$ cat config.mk
export PLATFORM = asap7
export DESIGN_NAME = term_cursor_ctrl
export DESIGN_NICKNAME = d
export VERILOG_FILES = /design/src/rtl/term_cursor_ctrl.sv
export SDC_FILE = /design/constraint.sdc
export NUM_CORES = 1
export LEC_CHECK = 0
export BUFFER_PORTS_ARGS = -buffer_cell BUFx2_ASAP7_75t_R
export CORE_MARGIN = 2
export CORE_UTILIZATION = 29
export CORNER = TC
export CTS_CLUSTER_SIZE = 30
export DETAILED_ROUTE_END_ITERATION = 12
export GPL_TIMING_DRIVEN = 0
export PLACE_DENSITY = 0.54
export SLEW_MARGIN = 20
export SYNTH_ARGS = -nofsm -noshare
export SYNTH_HDL_FRONTEND = slang
export SYNTH_SLANG_ARGS = --single-unit
$ cat constraint.sdc
# times in ps, capacitances in fF
create_clock -name clk -period 727 [get_ports clk]
set_input_delay 145.4 -clock clk [delete_from_list [all_inputs] [get_ports clk]]
set_output_delay 145.4 -clock clk [all_outputs]
set_load 2 [all_outputs]
$ cat src/rtl/term_cursor_ctrl.sv
// ---------------------------------------------------------------------------
// term_cursor_ctrl
//
// Cursor and screen-buffer controller for the terminal text path. It sits
// behind the escape-sequence command decoder. It owns the cursor position and
// the saved-cursor register. It sequences every character RAM write:
//   - single printable characters,
//   - backspace erase,
//   - multi-cycle space fills for screen clear (Clear/ED) and line clear (EL).
//
// Ports
//   clk          system clock, rising edge
//   rst          asynchronous, active-high reset
//   char_valid   char_in carries a character this cycle
//   char_in      ASCII character
//   Delete, CUF, CUB, CNL, CPL, CHA, CUP, ED, EL, SCP, RCP, Clear
//                one-cycle command pulses, at most one high per cycle
//   busy         fill in progress; all inputs are ignored while high
//   cur_col      cursor column
//   cur_row      cursor row
//   mem_we       character RAM write strobe (registered)
//   mem_addr     write address, row*COLS+col (registered)
//   mem_data     write data (registered)
// ---------------------------------------------------------------------------
module term_cursor_ctrl #(
   parameter int COLS = 80,
   parameter int ROWS = 30,
   parameter int AW   = $clog2(COLS*ROWS)
) (
   input  logic                      clk,
   input  logic                      rst,
   input  logic                      char_valid,
   input  logic [7:0]                char_in,
   input  logic                      Delete,
   input  logic                      CUF,
   input  logic                      CUB,
   input  logic                      CNL,
   input  logic                      CPL,
   input  logic                      CHA,
   input  logic                      CUP,
   input  logic                      ED,
   input  logic                      EL,
   input  logic                      SCP,
   input  logic                      RCP,
   input  logic                      Clear,
   output logic                      busy,
   output logic [$clog2(COLS)-1:0]   cur_col,
   output logic [$clog2(ROWS)-1:0]   cur_row,
   output logic                      mem_we,
   output logic [AW-1:0]             mem_addr,
   output logic [7:0]                mem_data
);

   localparam int CW = $clog2(COLS);
   localparam int RW = $clog2(ROWS);

   localparam logic [CW-1:0] COL_MAX   = CW'(COLS - 1);
   localparam logic [RW-1:0] ROW_MAX   = RW'(ROWS - 1);
   localparam logic [AW-1:0] LAST_ADDR = AW'(COLS*ROWS - 1);

   localparam logic [7:0] CH_SPACE = 8'h20;
   localparam logic [7:0] CH_TILDE = 8'h7E;
   localparam logic [7:0] CH_CR    = 8'h0D;
   localparam logic [7:0] CH_LF    = 8'h0A;

   typedef enum logic {IDLE, FILL} state_t;

   state_t          state, state_nxt;
   logic [CW-1:0]   col_nxt;
   logic [RW-1:0]   row_nxt;
   logic [CW-1:0]   save_col, save_col_nxt;
   logic [RW-1:0]   save_row, save_row_nxt;
   logic            we_nxt;
   logic [AW-1:0]   addr_nxt;
   logic [7:0]      data_nxt;
   logic [AW-1:0]   fill_last, fill_last_nxt;  // address of the final fill write
   logic            fill_home, fill_home_nxt;  // home the cursor when the fill ends

   logic [AW-1:0]   pos_addr;   // linear address of the cursor
   logic [AW-1:0]   line_end;   // last address of the cursor row
   logic [RW-1:0]   row_inc;    // row + 1 with wrap to 0

   assign pos_addr = AW'(cur_row) * AW'(COLS) + AW'(cur_col);
   assign line_end = AW'(cur_row) * AW'(COLS) + AW'(COLS - 1);
   assign row_inc  = (cur_row == ROW_MAX) ? '0 : cur_row + RW'(1);

   assign busy = (state == FILL);

   // NOTE: every signal assigned in this block gets a default first, so no
   // path leaves one unassigned and no latch is inferred.
   always_comb begin
      state_nxt     = state;
      col_nxt       = cur_col;
      row_nxt       = cur_row;
      save_col_nxt  = save_col;
      save_row_nxt  = save_row;
      we_nxt        = 1'b0;
      addr_nxt      = mem_addr;
      data_nxt      = mem_data;
      fill_last_nxt = fill_last;
      fill_home_nxt = fill_home;

      case (state)
         IDLE: begin
            // Commands outrank a character arriving in the same cycle; that
            // character is simply dropped.
            if (Clear || ED) begin
               state_nxt     = FILL;
               we_nxt        = 1'b1;
               addr_nxt      = '0;
               data_nxt      = CH_SPACE;
               fill_last_nxt = LAST_ADDR;
               fill_home_nxt = 1'b1;
            end else if (EL) begin
               // The cursor address never exceeds the row end, so the fill
               // counter stays within the screen.
               state_nxt     = FILL;
               we_nxt        = 1'b1;
               addr_nxt      = pos_addr;
               data_nxt      = CH_SPACE;
               fill_last_nxt = line_end;
               fill_home_nxt = 1'b0;
            end else if (CUF) begin
               if (cur_col != COL_MAX) col_nxt = cur_col + CW'(1);
            end else if (CUB) begin
               if (cur_col != '0) col_nxt = cur_col - CW'(1);
            end else if (CNL) begin
               if (cur_row != ROW_MAX) row_nxt = cur_row + RW'(1);
               col_nxt = '0;
            end else if (CPL) begin
               if (cur_row != '0) row_nxt = cur_row - RW'(1);
               col_nxt = '0;
            end else if (CHA) begin
               col_nxt = '0;
            end else if (CUP) begin
               col_nxt = '0;
               row_nxt = '0;
            end else if (SCP) begin
               save_col_nxt = cur_col;
               save_row_nxt = cur_row;
            end else if (RCP) begin
               col_nxt = save_col;
               row_nxt = save_row;
            end else if (Delete) begin
               // Erase the cell left of the cursor; nothing happens at col 0.
               if (cur_col != '0) begin
                  col_nxt  = cur_col - CW'(1);
                  we_nxt   = 1'b1;
                  addr_nxt = pos_addr - AW'(1);
                  data_nxt = CH_SPACE;
               end
            end else if (char_valid) begin
               if (char_in == CH_CR) begin
                  col_nxt = '0;
               end else if (char_in == CH_LF) begin
                  row_nxt = row_inc;
               end else if (char_in >= CH_SPACE && char_in <= CH_TILDE) begin
                  we_nxt   = 1'b1;
                  addr_nxt = pos_addr;
                  data_nxt = char_in;
                  // Auto-wrap to the next line; the bottom row wraps to the
                  // top because there is no scrolling.
                  if (cur_col == COL_MAX) begin
                     col_nxt = '0;
                     row_nxt = row_inc;
                  end else begin
                     col_nxt = cur_col + CW'(1);
                  end
               end
            end
         end

         FILL: begin
            // mem_addr doubles as the fill counter; the write on the bus this
            // cycle is at mem_addr, so compare it against the final address.
            we_nxt = 1'b1;
            if (mem_addr == fill_last) begin
               state_nxt = IDLE;
               we_nxt    = 1'b0;
               if (fill_home) begin
                  col_nxt = '0;
                  row_nxt = '0;
               end
            end else begin
               addr_nxt = mem_addr + AW'(1);
            end
         end

         default: state_nxt = IDLE;
      endcase
   end

   // NOTE: state registers use non-blocking assignments so every register
   // samples the pre-edge values regardless of statement order.
   always_ff @(posedge clk or posedge rst) begin
      if (rst) begin
         state     <= IDLE;
         cur_col   <= '0;
         cur_row   <= '0;
         save_col  <= '0;
         save_row  <= '0;
         mem_we    <= 1'b0;
         mem_addr  <= '0;
         mem_data  <= '0;
         fill_last <= '0;
         fill_home <= 1'b0;
      end else begin
         state     <= state_nxt;
         cur_col   <= col_nxt;
         cur_row   <= row_nxt;
         save_col  <= save_col_nxt;
         save_row  <= save_row_nxt;
         mem_we    <= we_nxt;
         mem_addr  <= addr_nxt;
         mem_data  <= data_nxt;
         fill_last <= fill_last_nxt;
         fill_home <= fill_home_nxt;
      end
   end

endmodule
==> results of run 1 <==
-- cell usage in the layout (no fill, tap or decap), types with 2 or more instances in the layout --
cell type / instances
XOR2x2: 4
BUFx4f: 3
AO221x1: 12
AND2x2: 18
OA211x2: 10
OA21x2: 36
AND3x1: 20
AND4x1: 8
AOI21x1: 19
BUFx2: 77
OR2x2: 8
AO22x1: 3
BUFx16f: 2
INVx5: 2
XNOR2x2: 33
AO21x2: 2
NAND2x1: 31
OR3x1: 13
AO21x1: 36
AO32x1: 22
OR5x1: 4
OAI21x1: 13
MAJx2: 2
DFFASRHQNx1: 56
NOR3x1: 2
INVx1: 71
TIEHIx1: 56
AO22x2: 6
NOR2x1: 16
BUFx6f: 4
FAx1: 4
OR4x1: 13
BUFx4: 5
AND5x1: 4
-- per-layer routing --
metal,wire (um),global-route usage
M7,0,0
M6,0,0
M5,43,0.009309
M4,146,0.01811
M3,825,0.1100
M2,697,0.1329
-- flip-flops by register name (all words and copies together), names as in the netlist --
register / flops
busy: 1
cur_col: 7
cur_row: 5
fill_home: 1
fill_last: 9
mem_addr: 12
mem_data: 8
mem_we: 1
save_col: 7
save_row: 5
-- kinds of logic after synthesis --
family,count (synthesis),share of synthesized area
buffers and inverters,107,0.09665
other,1,0.0006605
xor gates and xnor gates,37,0.08961
AOI/OAI and AO/OA,163,0.2750
adders and majority gates,6,0.01629
and+or+nand+nor,140,0.2012
DFF,56,0.3206
-- stage by stage --
| step | worst slack, ps | power, mW | cells |
|---|---|---|---|
| 4_1_cts | 168.8 | 0.1339 | 737 |
| 3_5_place_dp | 173.9 | 0.08463 | 729 |
| 3_3_place_gp | 178.2 | 0.08363 | 727 |
| 2_1_floorplan | 211.8 | 0.07899 | 565 |
| 6_report | 169.6 | 0.1330 | 737 |
| 5_1_grt | 145.4 | 0.1371 | 737 |
-- report_power, final --
group	total (mW)	switching, mW	internal (mW)
registers	0.0644	0.000000514	0.0644
logic	0.0179	0.0114	0.00639
clock network	0.0507	0.0352	0.0155
total	0.133	0.0466	0.0863
-- how the worst max path moves through the flow --
| stage | from | to | cells past startpoint |
|---|---|---|---|
| 2_1_floorplan | cur_row[1] | mem_addr[11] | 11 |
| 3_3_place_gp | cur_row[1] | mem_addr[11] | 11 |
| 3_5_place_dp | cur_row[1] | mem_addr[11] | 11 |
| 4_1_cts | cur_row[1] | mem_addr[11] | 11 |
| 5_1_grt | cur_row[1] | mem_addr[11] | 11 |
| 6_report | cur_row[1] | mem_addr[11] | 11 |
-- critical path, delay by kind of cell (launching register included) --
kind                     cells  cell delay (ps)
AO/OA/AOI/OAI                3               99
XOR/XNOR                     1               29
adder cells (fa/ha/maj)      2              162
buffers and inverters        3              121
flip-flops                   1               75
AND/OR/NAND/NOR              2               55
-- layout make-up --
cell class / count / area (um2)
flip-flops and latches: 56 / 21.23
repair buffers: 54 / 4.432
fillers: 1148 / 145.6
plain buffers: 34 / 3.106
clock buffers: 5 / 0.5103
inverters: 73 / 3.310
tie cells: 56 / 2.449
clock inverters: 3 / 0.5249
well taps: 110 / 3.208
multi-input cells: 346 / 38.55
==> impl_metrics.csv, run 1 <==
group,metric,value,unit
outcome,status,"completed",
synthesis,yosysWarnings,1,
sta,hold_ws,58.23,ps
clock_tree,cts_buffers,5,
synthesis,ys.flop_type,"DFFASRHQNx1",
synthesis,yosys.cell_count.top_type,"INVx1",
route,first_pass_iters,4,
die,fp.dieH,19.11,um
synthesis,synth_top_area_cell,"DFFASRHQNx1",
place,dp.final_hpwl,1342,um
route,ant_nets,0,
synthesis,ys_seq_area_frac,0.3206,
worst_setup_path,cp-start-kind,"flip-flop",
sta,fmax,1794,MHz
synthesis,synth_area_leaders,"DFFASRHQNx1 32%, XNOR2x2 8.0%, OA21x2 5.5%",
global_routing,grt_pass1_wl,2636,um
synthesis,ys_types,41,
min_path,hp-start,"mem_data[5]",
cells_and_area,nets,653,
place,gp_congestion,0.5661,
route,drt_iter0_markers,130,
place,io_buffers,52,
global_routing,grt_usage,0.05572,
clock_tree,post_cts_resized,0,
clock_tree,cts_tree,"done",
worst_setup_path,critPathMaxStageDelay,99,ps
sta,setup_viol,0,
synthesis,yosys-top-cells-count,"72 x INVx1, 56 x DFFASRHQNx1, 36 x AO21x1, 36 x OA21x2, 33 x XNOR2x2",
sta,relSlewSlack,0.6906,
worst_setup_path,r2r_start,"cur_row[1]",
worst_setup_path,r2r-end,"mem_addr[11]",
route,post_drt_wl_per_cell,2.323,um
synthesis,ys_ff_latch,56,
route,wirelength,1712,um
worst_setup_path,required,778,ps
synthesis,synth_top_area_frac,0.3206,
die,core_area,222.9,um2
worst_setup_path,crit_path_end_kind,"flip-flop",
sta,fin_crit_sh,0.7667,
die,num_rows,55,
synthesis,synth_area,66.22,um2
global_routing,grt_pass1_vias,4767,
sta,period_minus_slack,557.4,ps
flow_run,cap_violations,0,
worst_setup_path,critPathKind,"flip-flop to flip-flop",
worst_setup_path,rrSetupSlack,170,ps
cells_and_area,final_util,0.3468,
route,drc,0,
clock_tree,root_buffer,"BUFx4",
die,initial_utilization,0.2971,
sta,finClkSkew,6.191,ps
min_path,hold_path_class,"flip-flop to flip-flop",
clock_tree,numClockSinks,56,
power,power_density,1720,nW/um2
clock_tree,cts_max_level,2,
clock_tree,path_clk_slew,36,ps
clock_tree,cts_hold_buf,0,
sta,slew_viol_final,0,
clock_tree,clk_latency,64,ps
synthesis,ys_async_sr_fraction,1.000,
cells_and_area,diodes,0,
synthesis,syn_inst,510,
sta,tns,0,ps
clock_tree,clockBufferDepth,2,
sta,worst_slew_pin_slew,99.00,ps
worst_setup_path,cp_cell_sequence,"BUFx2 > INVx1 > FAx1 > INVx1 > NAND2x1 > NOR3x1 > FAx1 > OA211x2 > XNOR2x2 > AO221x1 > OA21x2",
cells_and_area,syn_to_final_growth,16.76,%
synthesis,synth.avg_cell_area,0.1298,um2
global_routing,overflow,0,
cells_and_area,fin_area,77.32,um2
sta,hold_violations,0,
die,die-area,365.2,um2
die,ios,57,
sta,grt_setup_unrepaired,"false",
worst_setup_path,cp_max_fo,9,
die,die_width,19.11,um
clock_tree,postCtsSetupBuffers,0,
power,p_leak,73.61,nW
global_routing,grt_max_degree,25,
worst_setup_path,reg2regPathDepth,11,
place,place_area,76.28,um2
min_path,whs_endpoint,"mem_data[5]",
worst_setup_path,cp_data_arrival_time,608,ps
power,ir_worst_vdd,782.2,uV
route,viasPerCell,7.111,
min_path,hold_path_depth,1,
route,vias,5241,
worst_setup_path,cp_slowest_cell,"FAx1",
cells_and_area,drive_gt1_frac,0.3525,
No activity file was read; power rests on OpenSTA's default activity.
==> run 2, diff against run 1 <==
- clock period: 727 -> 550 ps (I/O delays scaled with it)
==> impl_metrics.csv, run 2 (same netlist as run 1, synthesis figures left out) <==
group,metric,value,unit
sta,relSlewSlack,0.7797,
power,ir_worst_vdd,1035,uV
power,p_switching,0.06127,mW
power,combinationalPowerShare,0.135,
clock_tree,post_cts_resized,0,
cells_and_area,regMostFlops,"mem_addr",
cells_and_area,syn_to_final_growth,16.89,%
sta,worst_slew_pin_slew,70.48,ps
route,wl_m3,826,um
power,p_leak,73.83,nW
die,core_area,222.9,um2
global_routing,grt_max_degree,25,
clock_tree,cts_max_level,2,
worst_setup_path,critPathMaxStageDelay,75,ps
worst_setup_path,critPathKind,"flip-flop to flip-flop",
place,io_buffers,52,
worst_setup_path,cp_max_fo,9,
power,power_density,2266,nW/um2
sta,slew_viol_final,0,
worst_setup_path,reg2regPathDepth,11,
worst_setup_path,cp_cell_sequence,"BUFx2 > INVx1 > FAx1 > INVx1 > NAND2x1 > NOR3x1 > FAx1 > OA211x2 > XNOR2x2 > AO221x1 > OA21x2",
clock_tree,clk_latency,64,ps
power,swShare,0.3492,
worst_setup_path,cp_slowest_cell,"DFFASRHQNx1",
worst_setup_path,crit_path_end_kind,"flip-flop",
route,m2Wirelength,684,um
cells_and_area,layout_commonest_cell,"BUFx2",
cells_and_area,diodes,0,
sta,grt_setup_unrepaired,"false",
global_routing,grt_usage,0.05576,
die,die_width,19.11,um
worst_setup_path,crit_cells,11,
cells_and_area,drive_gt1_frac,0.3535,
place,dp_slack,-3.130,ps
route,wirelength,1712,um
cells_and_area,top_regs,"mem_addr: 12 flops, fill_last: 9 flops, mem_data: 8 flops",
power,power.internal,0.1141,mW
route,viasPerCell,7.198,
cells_and_area,final_cell_mix,"77 x BUFx2, 71 x INVx1, 56 x DFFASRHQNx1, 56 x TIEHIx1",
route,first_pass_iters,4,
place,dp.cells,729,
sta,hold_violations,0,
route,drc,0,
clock_tree,clockBufferDepth,2,
die,die-area,365.2,um2
worst_setup_path,crit_family,"adder cells",
worst_setup_path,cp-start-kind,"flip-flop",
worst_setup_path,required,600,ps
die,ios,57,
sta,layout_setup_ws,25.14,ps
sta,period_minus_slack,524.9,ps
clock_tree,cts_tree,"done",
power,pwr-share-seq,0.485,
place,dp.final_hpwl,1342,um
route,post_drt_wl_per_cell,2.320,um
sta,finClkSkew,5.462,ps
power,total_power,0.1754,mW
global_routing,grt_pass1_vias,4776,
sta,hold_ws,51.90,ps
route,wl_m4,158,um
clock_tree,root_buffer,"BUFx4",
cells_and_area,final_util,0.3472,
die,initial_utilization,0.2971,
die,num_rows,55,
clock_tree,path_clk_slew,36,ps
place,gp_congestion,0.5661,
global_routing,grt_pass1_wl,2637,um
route,ant_nets,0,
route,drt_iter0_markers,123,
global_routing,overflow,0,
min_path,hold_path_class,"input pin to asynchronous set/reset pin",
clock_tree,numClockSinks,56,
worst_setup_path,cp_data_arrival_time,575,ps
sta,fin_crit_sh,0.9543,
power,pwr-share-clk,0.380,
clock_tree,cts_buffers,5,
sta,setup_viol,0,
die,fp.dieH,19.11,um
flow_run,cap_violations,0,
outcome,status,"completed",
cells_and_area,nets,654,
sta,fmax,1905,MHz
worst_setup_path,path_buf_inv,3,
cells_and_area,largest_reg_flops,12,
cells_and_area,finalNonFillerCells,738,
route,vias,5312,
[run 2: layout make-up]
cell class                 count  area [um2]
buffer                        34       3.106
clock buffer                   5      0.5103
clock inverter                 3      0.5249
fill                        1148       145.5
inverter                      73       3.310
multi-input combinational    346       38.55
sequential                    56       21.23
tap                          110       3.208
tie                           56       2.449
timing repair buffer          55       4.520
[run 2: routing by layer]
layer / GRT usage / vias to the layer above / share of wire
M1: - / 1955 / -
M2: 0.1328 / 3013 / 0.40
M3: 0.1103 / 309 / 0.48
M4: 0.01811 / 35 / 0.092
M5: 0.009309 / 0 / 0.025
M6: 0 / 0 / 0
M7: 0 / - / 0
[run 2: power groups by stage]
| stage | clock, mW | combinational [mW] | sequential (mW) |
|---|---|---|---|
| 6_report | 0.0667 | 0.0236 | 0.0851 |
| 2_1_floorplan | 0 | 0.0158 | 0.0886 |
| 3_3_place_gp | 0 | 0.0218 | 0.0887 |
| 4_1_cts | 0.0683 | 0.0235 | 0.0852 |
| 5_1_grt | 0.0711 | 0.0250 | 0.0851 |
| 3_5_place_dp | 0 | 0.0235 | 0.0884 |
[run 2: through the flow]
| stage | instance area [um2] | setup TNS [ps] |
|---|---|---|
| 6_report | 77.41 | 0 |
| 3_3_place_gp | 75.63 | 0 |
| 4_1_cts | 77.41 | 0 |
| 3_5_place_dp | 76.28 | -3.130 |
| 2_1_floorplan | 68.63 | 0 |
| 5_1_grt | 77.41 | 0 |
[run 2: path summary, 6_finish.rpt]
kind,from,end,slack [ps]
min reg2reg,mem_data[5],mem_data[5],58
min in group clk,mem_data[5],mem_data[5],58
max in group asynchronous,rst,cur_col[5],430
min,rst,mem_data[6],52
max,cur_row[1],mem_addr[11],25
max reg2reg,cur_row[1],mem_addr[11],25
[run 2: worst register-to-register path: cells and delay by family, from the launching register on]
family	cells	stage delay [ps]
adders and majority gates	2	134
xor gates and xnor gates	1	30
AOI/OAI and AO/OA	3	99
and+or+nand+nor	2	62
DFF	1	75
buffers and inverters	3	112
[run 2: timing repair]
item                       4_1_cts  5_1_grt
hold buffers                     0        0
pin swaps                        1        1
setup buffers                    1        0
setup endpoints to repair        1        1
==> run 3, diff against run 2 <==
- MAX_ROUTING_LAYER: not set -> M5
- TNS_END_PERCENT: not set -> 50
==> impl_metrics.csv, run 3 (same netlist as run 1, synthesis figures left out) <==
group,metric,value,unit
global_routing,grt_pass1_vias,4777,
sta,fin_crit_sh,0.9571,
worst_setup_path,path_buf_inv,3,
cells_and_area,top_regs,"mem_addr: 12 flops, fill_last: 9 flops, mem_data: 8 flops",
cells_and_area,final_util,0.3472,
die,num_rows,55,
sta,setup_viol,0,
sta,grt_setup_unrepaired,"false",
route,vias,5263,
die,ios,57,
cells_and_area,layout_commonest_cell,"BUFx2",
clock_tree,root_buffer,"BUFx4",
clock_tree,cts_buffers,5,
die,die_width,19.11,um
power,ir_worst_vdd,1028,uV
sta,worst_slew_pin_slew,72.94,ps
worst_setup_path,crit_path_end_kind,"flip-flop",
place,io_buffers,52,
sta,period_minus_slack,526.4,ps
cells_and_area,drive_gt1_frac,0.3535,
cells_and_area,regMostFlops,"mem_addr",
cells_and_area,nets,654,
clock_tree,cts_tree,"done",
global_routing,grt_max_degree,25,
worst_setup_path,cp_max_fo,9,
route,drc,0,
sta,finClkSkew,5.979,ps
route,first_pass_iters,4,
clock_tree,cts_max_level,2,
worst_setup_path,critPathKind,"flip-flop to flip-flop",
cells_and_area,syn_to_final_growth,16.89,%
flow_run,cap_violations,0,
global_routing,grt_usage,0.07266,
cells_and_area,largest_reg_flops,12,
clock_tree,path_clk_slew,35,ps
global_routing,grt_pass1_wl,2640,um
route,viasPerCell,7.131,
worst_setup_path,critPathMaxStageDelay,75,ps
cells_and_area,final_cell_mix,"77 x BUFx2, 71 x INVx1, 56 x DFFASRHQNx1, 56 x TIEHIx1",
sta,slew_viol_final,0,
worst_setup_path,cp_data_arrival_time,577,ps
sta,relSlewSlack,0.7721,
die,fp.dieH,19.11,um
min_path,hold_path_class,"input pin to asynchronous set/reset pin",
sta,fmax,1900,MHz
place,gp_congestion,0.6255,
worst_setup_path,cp_slowest_cell,"DFFASRHQNx1",
route,ant_nets,0,
die,core_area,222.9,um2
power,power_density,2266,nW/um2
clock_tree,clk_latency,64,ps
sta,hold_violations,0,
worst_setup_path,cp_cell_sequence,"BUFx2 > INVx1 > FAx1 > INVx1 > NAND2x1 > NOR3x1 > FAx1 > OA211x2 > XNOR2x2 > AO221x1 > OA21x2",
outcome,status,"completed",
clock_tree,post_cts_resized,0,
die,initial_utilization,0.2971,
worst_setup_path,crit_family,"adder cells",
place,dp.final_hpwl,1342,um
clock_tree,numClockSinks,56,
global_routing,overflow,0,
route,drt_iter0_markers,124,
worst_setup_path,cp-start-kind,"flip-flop",
die,die-area,365.2,um2
power,p_leak,73.83,nW
route,wirelength,1707,um
power,total_power,0.1754,mW
cells_and_area,diodes,0,
worst_setup_path,required,600,ps
clock_tree,clockBufferDepth,2,
route,post_drt_wl_per_cell,2.313,um
## run 3: final cells by class
class | instances | area (um2)
buffer | 34 | 3.106
clock buffer | 5 | 0.5103
clock inverter | 3 | 0.5249
fill | 1148 | 145.5
inverter | 73 | 3.310
multi-input combinational | 346 | 38.55
sequential | 56 | 21.23
tap | 110 | 3.208
tie | 56 | 2.449
timing repair buffer | 55 | 4.520
## run 3: metrics by stage
step	TNS, ps	hold WS, ps	setup slack, ps	std cells	area, um2
global route	0	50.52	0.9731	738	77.41
floorplan	0	56.11	34.77	565	68.63
CTS	0	51.75	22.07	738	77.41
global placement	0	58.51	1.112	727	75.63
finish	0	52.73	23.60	738	77.41
detailed placement	-3.187	59.84	-3.187	729	76.28
## run 3: per-layer routing
layer,global-route usage,up-vias,wire length [um]
M2,0.1331,2978,701
M3,0.1097,291,821
M5,0.01008,0,47
M6,-,0,0
M7,-,-,0
M4,0.01790,39,137
M1,-,1955,-
## run 3: path summary, 6_finish.rpt
check                             from           end  slack [ps]  cells after the start
min                                rst   mem_data[6]          53                      2
max reg2reg                 cur_row[1]  mem_addr[11]          24                     11
min in group clk           mem_data[5]   mem_data[5]          58                      1
min reg2reg                mem_data[5]   mem_data[5]          58                      1
max                         cur_row[1]  mem_addr[11]          24                     11
max in group asynchronous          rst    cur_col[5]         431                      3
## run 3: power by group
part	switching (mW)	internal [mW]	total, mW
Clock	0.0461	0.0205	0.0666
Combinational	0.0151	0.00845	0.0236
Sequential	0.000000686	0.0851	0.0851
## run 3: timing repair
| item | 4_1_cts | 5_1_grt |
|---|---|---|
| setup endpoints to repair | 1 | 1 |
| hold buffers | 0 | 0 |
| setup buffers | 1 | 0 |
| pin swaps | 1 | 1 |
